## src/rtl/button_conditioner.sv

```systemverilog
`default_nettype none
// ============================================================================
// Module      : button_conditioner
// Description : Per-channel two-flop synchroniser, counter debouncer and
//               auto-repeat generator for raw push-button inputs. Emits a
//               clean level plus registered press/release/repeat pulses.
// Revision    : 1.0 - initial release
// ============================================================================
module button_conditioner #(
  parameter int              N             = 4,
  parameter int              CNT_W         = 20,
  parameter logic [CNT_W-1:0] DEBOUNCE     = 20'hfffff,
  parameter int              REP_W         = 24,
  parameter logic [REP_W-1:0] REPEAT_DELAY = 24'd12_500_000,
  parameter logic [REP_W-1:0] REPEAT_PERIOD = 24'd2_500_000
) (
  input  logic         clk,
  input  logic         rst,
  input  logic [N-1:0] btn_in,
  output logic [N-1:0] btn_state,
  output logic [N-1:0] btn_press,
  output logic [N-1:0] btn_release,
  output logic [N-1:0] btn_repeat
);

  localparam logic [CNT_W-1:0] DB_LAST  = DEBOUNCE - CNT_W'(1);
  localparam logic [CNT_W-1:0] CNT_ONE  = CNT_W'(1);
  localparam logic [REP_W-1:0] RD_LAST  = REPEAT_DELAY - REP_W'(1);
  localparam logic [REP_W-1:0] RP_LAST  = REPEAT_PERIOD - REP_W'(1);
  localparam logic [REP_W-1:0] REP_ONE  = REP_W'(1);
  localparam logic             REP_EN   = (REPEAT_DELAY != '0);

  typedef enum logic [1:0] {
    ST_IDLE   = 2'd0,
    ST_DELAY  = 2'd1,
    ST_REPEAT = 2'd2
  } rep_state_t;

  for (genvar i = 0; i < N; i++) begin : g_ch
    logic             s1_q, s2_q;
    logic             state_q, state_d;
    logic [CNT_W-1:0] cnt_q, cnt_d;
    logic             press_q, press_d;
    logic             release_q, release_d;
    logic             repeat_q, repeat_d;
    logic [REP_W-1:0] rcnt_q, rcnt_d;
    rep_state_t       fsm_q, fsm_d;

    // Debounce: accept a new level only after DEBOUNCE consecutive differing samples
    always_comb begin
      state_d   = state_q;
      cnt_d     = '0;
      press_d   = 1'b0;
      release_d = 1'b0;
      if (s2_q != state_q) begin
        if (cnt_q == DB_LAST) begin
          state_d   = s2_q;
          press_d   = s2_q;
          release_d = ~s2_q;
        end else begin
          cnt_d = cnt_q + CNT_ONE;
        end
      end
    end

    // Auto-repeat: delay after press, then periodic pulses; release wins
    always_comb begin
      fsm_d    = fsm_q;
      rcnt_d   = rcnt_q;
      repeat_d = 1'b0;
      case (fsm_q)
        ST_IDLE: begin
          rcnt_d = '0;
          if (press_d && REP_EN) begin
            fsm_d = ST_DELAY;
          end
        end
        ST_DELAY: begin
          if (release_d) begin
            fsm_d  = ST_IDLE;
            rcnt_d = '0;
          end else if (rcnt_q == RD_LAST) begin
            fsm_d    = ST_REPEAT;
            rcnt_d   = '0;
            repeat_d = 1'b1;
          end else begin
            rcnt_d = rcnt_q + REP_ONE;
          end
        end
        ST_REPEAT: begin
          if (release_d) begin
            fsm_d  = ST_IDLE;
            rcnt_d = '0;
          end else if (rcnt_q == RP_LAST) begin
            rcnt_d   = '0;
            repeat_d = 1'b1;
          end else begin
            rcnt_d = rcnt_q + REP_ONE;
          end
        end
        default: begin
          fsm_d  = ST_IDLE;
          rcnt_d = '0;
        end
      endcase
    end

    // State registers: synchroniser, debouncer, pulse outputs and repeat FSM
    always_ff @(posedge clk) begin
      if (rst) begin
        s1_q      <= 1'b0;
        s2_q      <= 1'b0;
        state_q   <= 1'b0;
        cnt_q     <= '0;
        press_q   <= 1'b0;
        release_q <= 1'b0;
        repeat_q  <= 1'b0;
        rcnt_q    <= '0;
        fsm_q     <= ST_IDLE;
      end else begin
        s1_q      <= btn_in[i];
        s2_q      <= s1_q;
        state_q   <= state_d;
        cnt_q     <= cnt_d;
        press_q   <= press_d;
        release_q <= release_d;
        repeat_q  <= repeat_d;
        rcnt_q    <= rcnt_d;
        fsm_q     <= fsm_d;
      end
    end

    assign btn_state[i]   = state_q;
    assign btn_press[i]   = press_q;
    assign btn_release[i] = release_q;
    assign btn_repeat[i]  = repeat_q;
  end

endmodule
`default_nettype wire

```

## config.mk

```make
export PLATFORM = asap7
export DESIGN_NAME = button_conditioner
export DESIGN_NICKNAME = d
export VERILOG_FILES = /design/src/rtl/button_conditioner.sv
export SDC_FILE = /design/constraint.sdc
export NUM_CORES = 1
export LEC_CHECK = 0
export BUFFER_PORTS_ARGS = -buffer_cell BUFx2_ASAP7_75t_R
export CELL_PAD_IN_SITES_DETAIL_PLACEMENT = 1
export CELL_PAD_IN_SITES_GLOBAL_PLACEMENT = 1
export CORE_MARGIN = 3
export CORE_UTILIZATION = 30
export CORNER = TC
export CTS_BUF_LIST = BUFx8_ASAP7_75t_R
export DETAILED_ROUTE_END_ITERATION = 7
export PLACE_DENSITY_LB_ADDON = 0.1
export RECOVER_POWER = 50
export SLEW_MARGIN = 20
export SYNTH_ARGS = -nofsm -noshare
export SYNTH_HDL_FRONTEND = slang
export SYNTH_SLANG_ARGS = --single-unit
export TNS_END_PERCENT = 1
```

## constraint.sdc

```tcl
# times in ps, capacitances in fF
create_clock -name clk -period 324 [get_ports clk]
set_input_delay 16.2 -clock clk [delete_from_list [all_inputs] [get_ports clk]]
set_output_delay 16.2 -clock clk [all_outputs]
set_load 1 [all_outputs]
```

**After elaboration in Yosys (flattened, before gate mapping)**

Index checks and enable logic that the tools add are counted.

- Shifts and indexed selects: 0
- Bitwise operators: 8
- Equality and inequality tests: 36
- Multipliers: 0
- Reduce and logical (&&, ||, !) cells: 16
- Magnitude comparators: 0
- Multiplexer cells: 76
- Divide/modulo/power cells: 0
- $add $sub $neg: 8

Operator list:

| cell | number |
|---|---|
| $mux 24 | 16 |
| $pmux 24 s2 | 4 |
| $add 24x1->24 const B | 4 |
| $eq 24x22->1 const B | 4 |
| $eq 24x24->1 const B | 4 |
| $add 20x1->20 const B | 4 |
| $eq 20x20->1 const B | 4 |
| $mux 1 | 32 |
| $mux 2 | 16 |
| $pmux 2 s3 | 4 |
| $ne 2x2->1 const B | 8 |
| $ne 3x3->1 const B | 4 |
| $reduce_and 3->1 | 4 |
| $reduce_or 3->1 | 4 |
| $eq 2x1->1 const B | 4 |
| $eq 2x2->1 const B | 4 |
| $logic_not 2->1 | 4 |
| $not 1->1 | 8 |
| $pmux 1 s2 | 4 |
| $reduce_and 2->1 | 4 |
| $ne 1x1->1 | 4 |

- Logic and storage cells: 180
- Memories kept: 0
- Bits in latches: 0
- Register bits: 208
- Memory bits (read-only): 0
- Bits in writable memories: 0
- Bits of input ports: 6

**Longest topological paths before layout**

Gate-level depths: netlist of the first run.

- Word-level depth: 5
- Depth in mapped cells: 7

**Worst setup path before layout of the first run**

No wires, ideal clock.

- Path kind: register to register
- Start point: register g_ch[3].rcnt_q[0]
- End point: register g_ch[3].rcnt_q[14]
- Cell stages (with the launch flop): 8
- Path buffers: 2
- Data required time: 306.8 ps
- Setup slack: -8.8 ps
- Library setup time: 17.2 ps
- Data arrival time: 315.6 ps
- Cell sequence: DFFHQNx1 > OR5x1 > BUFx2 > OR4x1 > BUFx2 > OR5x1 > XOR2x2 > AND2x2

- Cells in the longest elaborated chain, start to end: 4
- Elaborated cells between the ends (all ways): 8

Ends and longest elaborated chain:

| element | RTL line | text |
|---|---|---|
| start: declaration | 46 | `logic [REP_W-1:0] rcnt_q, rcnt_d;` |
| start signal: assignment | 128 | `rcnt_q <= rcnt_d;` |
| $add 24x1->24 (tied with other cells) | 87, 98 |  |
| $mux 24 (on tied branches) | 94, 82 |  |
| $mux 24 (on tied branches) | 91, 79 |  |
| $pmux 24 s2 * | 71 | `case (fsm_q)` |

Mark *: on every way between the ends. The rest lies on a longest branch, timed or not.
A chain may end at the register's enable or synchronous reset.

**Worst setup path after layout of the first run**

- Start point: register g_ch[0].cnt_q[14]
- End point: register g_ch[0].rcnt_q[10]

- Cells in the longest elaborated chain, start to end: 5
- Elaborated cells between the ends (all ways): 6

Ends and longest elaborated chain:

| element | RTL line | text |
|---|---|---|
| start: declaration | 42 | `logic [CNT_W-1:0] cnt_q, cnt_d;` |
| start signal: assignment | 124 | `cnt_q <= cnt_d;` |
| $eq 20x20->1 * | 56 | `if (cnt_q == DB_LAST) begin` |
| $mux 1 * | 56 |  |
| $mux 1 * | 55 | `if (s2_q != state_q) begin` |
| $mux 24 (on tied branches) | 91, 79 |  |
| $pmux 24 s2 * | 71 |  |
| end signal: assignment | 128 |  |
| end: declaration | 46 |  |

Marked as above.

==> results of run 1 <==
## logic make-up after synthesis
kind of cell,count (synthesis)
AO/OA/AOI/OAI,105
XOR/XNOR,59
buffers and inverters,131
flip-flops,208
AND/OR/NAND/NOR,524
## report_power, final
| group | total (uW) | leakage (uW) | internal (uW) | switching [uW] |
|---|---|---|---|---|
| Clock | 706 | 0.00993 | 420 | 285 |
| Sequential | 767 | 0.0455 | 765 | 1.47 |
| Combinational | 20.7 | 0.104 | 8.97 | 11.6 |
| Total | 1490 | 0.159 | 1190 | 299 |
## stage by stage
step           setup WS (ps)  power (uW)  instances  util, %
3_3_place_gp           5.610       808.2       1257    32.95
5_1_grt              -0.8612        1541       1326    34.88
3_5_place_dp           3.932       808.1       1257    32.95
4_1_cts                2.457        1514       1326    34.89
6_report               7.954        1493       1326    34.88
2_1_floorplan        -0.7721       803.1       1027        -
## per-layer routing
metal | GRT usage [%] | part of all wire, % | vias to the layer above | wire length [um]
M2 | 10.02 | 47 | 4993 | 1229
M6 | 0 | 0 | 0 | 0
M7 | 0 | 0 | - | 0
M3 | 7.832 | 46 | 156 | 1193
M5 | 1.044 | 2.7 | 0 | 71
M4 | 0.8987 | 4.0 | 58 | 105
M1 | - | - | 3857 | -
## Yosys cell counts
cell	n
NOR2x1	17
OA21x2	10
AOI211x1	2
AO32x1	1
NAND2x1	89
OAI21x1	42
AND3x1	103
AO21x1	4
AOI21x1	2
BUFx6f	2
OR3x1	79
AND3x2	4
INVx1	74
OA31x2	4
NOR3x1	5
NAND3x1	3
OAI22x1	1
DFFHQNx1	208
XOR2x2	47
OR4x1	71
AND2x2	49
AND4x1	16
OR5x1	36
OA211x2	36
AND2x4	7
XNOR2x2	12
BUFx3	1
AND5x1	5
BUFx2	54
AOI221x1	3
OR2x2	40
## cell type report
class,instances,area share (%)
clock buffers,40,4.366
repair buffers,148,7.885
flip-flops and latches,208,37.84
well taps,158,2.874
multi-input cells,688,44.70
inverters,74,2.019
clock inverters,10,0.3183
## path summary, 6_finish.rpt
path	start	to	slack [ps]	cells past startpoint
max	g_ch[0].cnt_q[14]	g_ch[0].rcnt_q[10]	8	6
max reg2reg	g_ch[0].cnt_q[14]	g_ch[0].rcnt_q[10]	8	6
min reg2reg	g_ch[0].s1_q	g_ch[0].s2_q	47	1
min	rst	g_ch[1].s2_q	14	5
## sequential cells by signal, indices dropped and copies added, names as in the netlist
name,cells
g_ch.s2_q,4
g_ch.press_q,4
g_ch.cnt_q,80
g_ch.release_q,4
g_ch.rcnt_q,96
g_ch.fsm_q,8
g_ch.repeat_q,4
g_ch.state_q,4
g_ch.s1_q,4
## worst max-delay path: stages, from the launching register on
cell and delay [ps]:
DFFHQNx1 55, OR4x1 50, OR5x1 53, OR5x1 51
OA211x2 47, BUFx3 30, AND2x4 22
## timing repair
action | 4_1_cts | 5_1_grt
resized for setup | 0 | 3
hold buffers | 18 | 0
endpoints found under the setup margin | 3 | 32
gates cloned | 0 | 0
setup buffers | 1 | 0
endpoints found under the hold margin | 15 | 0
pin swaps | 0 | 10
==> impl_metrics.py, run 1 <==
metrics = {
    "worst_setup_path": {
        "startpoint_type": "register",
        "critical_path_class": "register to register",
        "worst_setup_path_end_kind": "register",
        "cp.arrival_ps": 394,
        "worstPathRequired_ps": 402,
        "path_max_fanout": 7,
    },
    "synth": {
        "ys_top_cells_by_area": "DFFHQNx1, AND3x1, NAND2x1, XOR2x2, OR4x1",
        "synth_xor_area_share_pct": 6.767,
        "avgSynthCellArea_sq_um": 0.1361,
        "ys_ff_latch": 208,
        "synth_area_leader_cell": "DFFHQNx1",
        "synth_compound_area_share_pct": 9.155,
        "synth_nets": 1033,
        "synth_area_sq_um": 139.8,
        "ys_seq_area_share_pct": 43.38,
        "synthCells": 1027,
        "synthAdderAreaFrac_pct": 0,
        "ys_warn_count": 1,
        "synth_comb_area_leader": "simple AND/OR/NAND/NOR gates",
        "synth_top_cell_area_share_pct": 43.38,
        "yosys.area_share.simple_pct": 35.30,
        "synth_cell_type_count": 31,
    },
    "clock_network": {
        "htree_levels": 1,
        "cts_tree": "done",
        "clk_pin_slew_ps": 15,
        "cts_root_buf": "BUFx8",
        "cts_buffers": 28,
        "cts.sinks": 208,
        "clkLatencyLatePin_ps": 84,
        "clockBufferDepth": 3,
    },
    "die": {
        "die_y_um": 27.59,
        "row_count": 79,
        "initial_core_util_pct": 30.42,
        "die_area_sq_um": 761.1,
        "chipWidth_um": 27.59,
        "ioPinCount": 22,
        "fp.coreArea_sq_um": 459.6,
    },
    "finish": {
        "nFillCells": 2572,
        "final_design_area_no_fill_sq_um": 160.3,
        "seq_area_sq_um": 60.65,
        "final_cell_mix": "DFFHQNx1, AND3x1, BUFx3",
        "mostFrequentLayoutCell": "DFFHQNx1",
        "area_growth_pct": 14.65,
        "num_antenna_cells": 0,
        "nNetsFinal": 1154,
        "drive_above_1_share_pct": 34.67,
        "multi_input_area_sq_um": 71.66,
    },
    "drt": {
        "post_drt_wl_per_cell_um": 1.960,
        "first_iter_violations": 185,
        "vias": 9064,
        "postRouteAntennaNets": 0,
        "routed_wl_um": 2599,
        "drt_first_pass_iters": 4,
        "drc": 0,
        "via_per_inst": 6.836,
    },
    "timing": {
        "worst_pin_slew_ps": 103.2,
        "period_share_pct": 97.55,
        "rsz0062_at_grt": "true",
        "relSlewSlack_pct": 67.75,
        "clock.fmax_ghz": 3.164,
        "worst_hold_slack_ps": 13.73,
        "finClkSkew_ps": 5.903,
        "hold_viol": 0,
        "finalSetupTns_ps": 0,
        "finalCriticalPeriod_ps": 316.0,
        "setup_viol": 0,
        "drv_slew": 0,
    },
    "power": {
        "irDropWorstVdd_v": 0.003513,
        "power.density_mw_per_mm2": 9315,
        "leakage_uw": 0.1594,
    },
    "job": {
        "cap_violations": 0,
    },
    "global_route": {
        "grt_pass1_vias": 8978,
        "grt_max_degree": 27,
        "grt-ovfl-total": 0,
        "grt_pass1_wl_um": 4308,
        "grt_use_total_pct": 4.078,
    },
    "placement": {
        "hpwlAfterDp_um": 1850,
        "postPlaceCellArea_sq_um": 151.4,
        "gp_congestion": 0.5449,
        "io_buffers": 21,
    },
    "outcome": {
        "status": "complete, no violations",
    },
    "min_path": {
        "min_path_type": "primary input to register",
    },
}
No activity file was read; power rests on OpenSTA's default activity.
==> run 2, diff against run 1 <==
--- a/config.mk
+++ b/config.mk
@@ -9,7 +9,7 @@
 export CELL_PAD_IN_SITES_DETAIL_PLACEMENT = 1
 export CELL_PAD_IN_SITES_GLOBAL_PLACEMENT = 1
 export CORE_MARGIN = 3
-export CORE_UTILIZATION = 30
+export CORE_UTILIZATION = 35
 export CORNER = TC
 export CTS_BUF_LIST = BUFx8_ASAP7_75t_R
 export DETAILED_ROUTE_END_ITERATION = 7
==> run 2 against run 1 <==
Compared with the run above:
- wire length down 1.1%
- total power shrank 1.2%
- clock power shrank 3%
- critical path type unchanged
==> impl_metrics.py, run 2 (synthesis results as in run 1) <==
metrics = {
    "outcome": {
        "status": "complete, no violations",
    },
    "min_path": {
        "holdPathStages": 4,
        "hold-path-endpoint": "g_ch[1].release_q",
        "min_path_type": "primary input to register",
        "hold_start": "rst",
    },
    "finish": {
        "top_register": "g_ch.rcnt_q",
        "stdcell_count": 1322,
        "final_cell_mix": "DFFHQNx1, BUFx3, AND3x1",
        "num_antenna_cells": 0,
        "reg_top3": "g_ch.rcnt_q (96), g_ch.cnt_q (80), g_ch.fsm_q (8)",
        "nNetsFinal": 1160,
        "final_design_area_no_fill_sq_um": 160.1,
        "final_util_pct": 40.75,
        "area_growth_pct": 14.47,
        "mostFrequentLayoutCell": "DFFHQNx1",
        "largest_reg_flops": 96,
        "nFillCells": 2365,
        "drive_above_1_share_pct": 34.52,
    },
    "worst_setup_path": {
        "path_cells": "OR4x1 > OR5x1 > OR5x1 > OA211x2 > BUFx6f > AND2x4",
        "worst_setup_path_end_kind": "register",
        "cpPeakStageDelay_ps": 55,
        "crit_buf_inv": 1,
        "cp_common_cell": "OR5x1",
        "crit_slowest_cell": "DFFHQNx1",
        "reg2reg_slack_ps": 9,
        "worstPathRequired_ps": 401,
        "cp.arrival_ps": 392,
        "critical_path.top_delay_family": "simple AND/OR/NAND/NOR gates",
        "path_max_fanout": 13,
        "timing.rr.end": "g_ch[0].rcnt_q[5]",
        "worst-path-stages": 6,
        "critical_path_class": "register to register",
        "startpoint_type": "register",
        "r2r_start": "g_ch[0].cnt_q[12]",
        "r2r_cells": 6,
    },
    "drt": {
        "drc": 0,
        "postRouteAntennaNets": 0,
        "routed_wl_um": 2570,
        "vias": 9144,
        "post_drt_wl_per_cell_um": 1.944,
        "via_per_inst": 6.917,
        "drt_first_pass_iters": 4,
        "first_iter_violations": 206,
    },
    "placement": {
        "io_buffers": 21,
        "dp_cells": 1252,
        "postPlaceCellArea_sq_um": 151.5,
        "gp_congestion": 0.5436,
        "hpwlAfterDp_um": 1815,
    },
    "die": {
        "initial_core_util_pct": 35.60,
        "chipWidth_um": 25.99,
        "die_area_sq_um": 675.3,
        "die_y_um": 25.99,
        "fp.coreArea_sq_um": 392.7,
        "row_count": 73,
        "ioPinCount": 22,
    },
    "timing": {
        "clock.fmax_ghz": 3.175,
        "worst_hold_slack_ps": 8.091,
        "finalCriticalPeriod_ps": 314.9,
        "hold_viol": 0,
        "drv_slew": 0,
        "worst_pin_slew_ps": 103.2,
        "finClkSkew_ps": 5.843,
        "period_share_pct": 97.20,
        "relSlewSlack_pct": 67.76,
        "setup_viol": 0,
        "rsz0062_at_grt": "false",
    },
    "clock_network": {
        "cts.sinks": 208,
        "clk_pin_slew_ps": 16,
        "cts_tree": "done",
        "clockBufferDepth": 3,
        "cts_root_buf": "BUFx8",
        "htree_levels": 1,
        "clkLatencyLatePin_ps": 84,
        "cts_buffers": 28,
        "cts_setup_buffers": 0,
    },
    "global_route": {
        "grt_use_total_pct": 4.541,
        "grt_max_degree": 27,
        "grt_pass1_wl_um": 4269,
        "grt_pass1_vias": 9100,
        "grt-ovfl-total": 0,
    },
    "power": {
        "leakage_uw": 0.1594,
        "irDropWorstVdd_v": 0.002777,
        "power.density_mw_per_mm2": 9215,
    },
    "job": {
        "cap_violations": 0,
    },
}
==> run 2: per-layer routing <==
layer	global-route usage, %	vias to the layer above	routed length [um]
M7	0	-	0
M6	0	0	0
M5	0.9996	0	60
M4	1.111	60	119
M3	8.864	188	1195
M2	11.00	5025	1195
M1	-	3871	-
==> run 2: final cells by class <==
type	count	area [sq um]	area share, %
clock buffers	38	6.648	4.154
clock inverters	14	0.6853	0.4281
inverters	74	3.237	2.022
multi-input cells	688	71.62	44.74
flip-flops and latches	208	60.65	37.89
well taps	146	4.257	2.660
repair buffers	154	12.96	8.098
==> run 2: through the flow <==
step / power [uW] / TNS, ps / worst slack [ps]
global placement: 807.9 / 0 / 13.92
finish: 1475 / 0 / 9.082
floorplan: 803.1 / -1.382 / -0.7721
global route: 1517 / 0 / 1.986
detailed placement: 807.8 / 0 / 12.07
CTS: 1491 / 0 / 6.246
==> run 2: where the power goes <==
part / switching [uW] / internal (uW) / leakage [uW] / total (uW)
logic: 11.7 / 8.80 / 0.104 / 20.6
registers: 1.39 / 765 / 0.0455 / 767
clock network: 286 / 402 / 0.00956 / 688
==> run 2: repair_timing <==
item | in CTS | in global routing
hold buffers | 16 | 2
endpoints found under the hold margin | 17 | 2
gates resized for setup | 0 | 0
endpoints found under the setup margin | 0 | 4
==> run 2: worst reg2reg max path: stages, from the launching register on <==
cell      delay (ps)
DFFHQNx1          55
OR4x1             50
OR5x1             52
OR5x1             50
OA211x2           46
BUFx6f            27
AND2x4            26
==> run 2: worst max path at each step <==
stage                 startpoint            endpoint  slack [ps]
2_1_floorplan  g_ch[1].rcnt_q[0]  g_ch[1].rcnt_q[18]        -0.8
3_3_place_gp    g_ch[3].cnt_q[5]    g_ch[3].fsm_q[0]          14
3_5_place_dp   g_ch[3].rcnt_q[3]  g_ch[3].rcnt_q[20]          12
4_1_cts        g_ch[0].cnt_q[15]   g_ch[0].rcnt_q[5]           6
5_1_grt        g_ch[0].cnt_q[12]   g_ch[0].rcnt_q[5]           2
6_report       g_ch[0].cnt_q[12]   g_ch[0].rcnt_q[5]           9
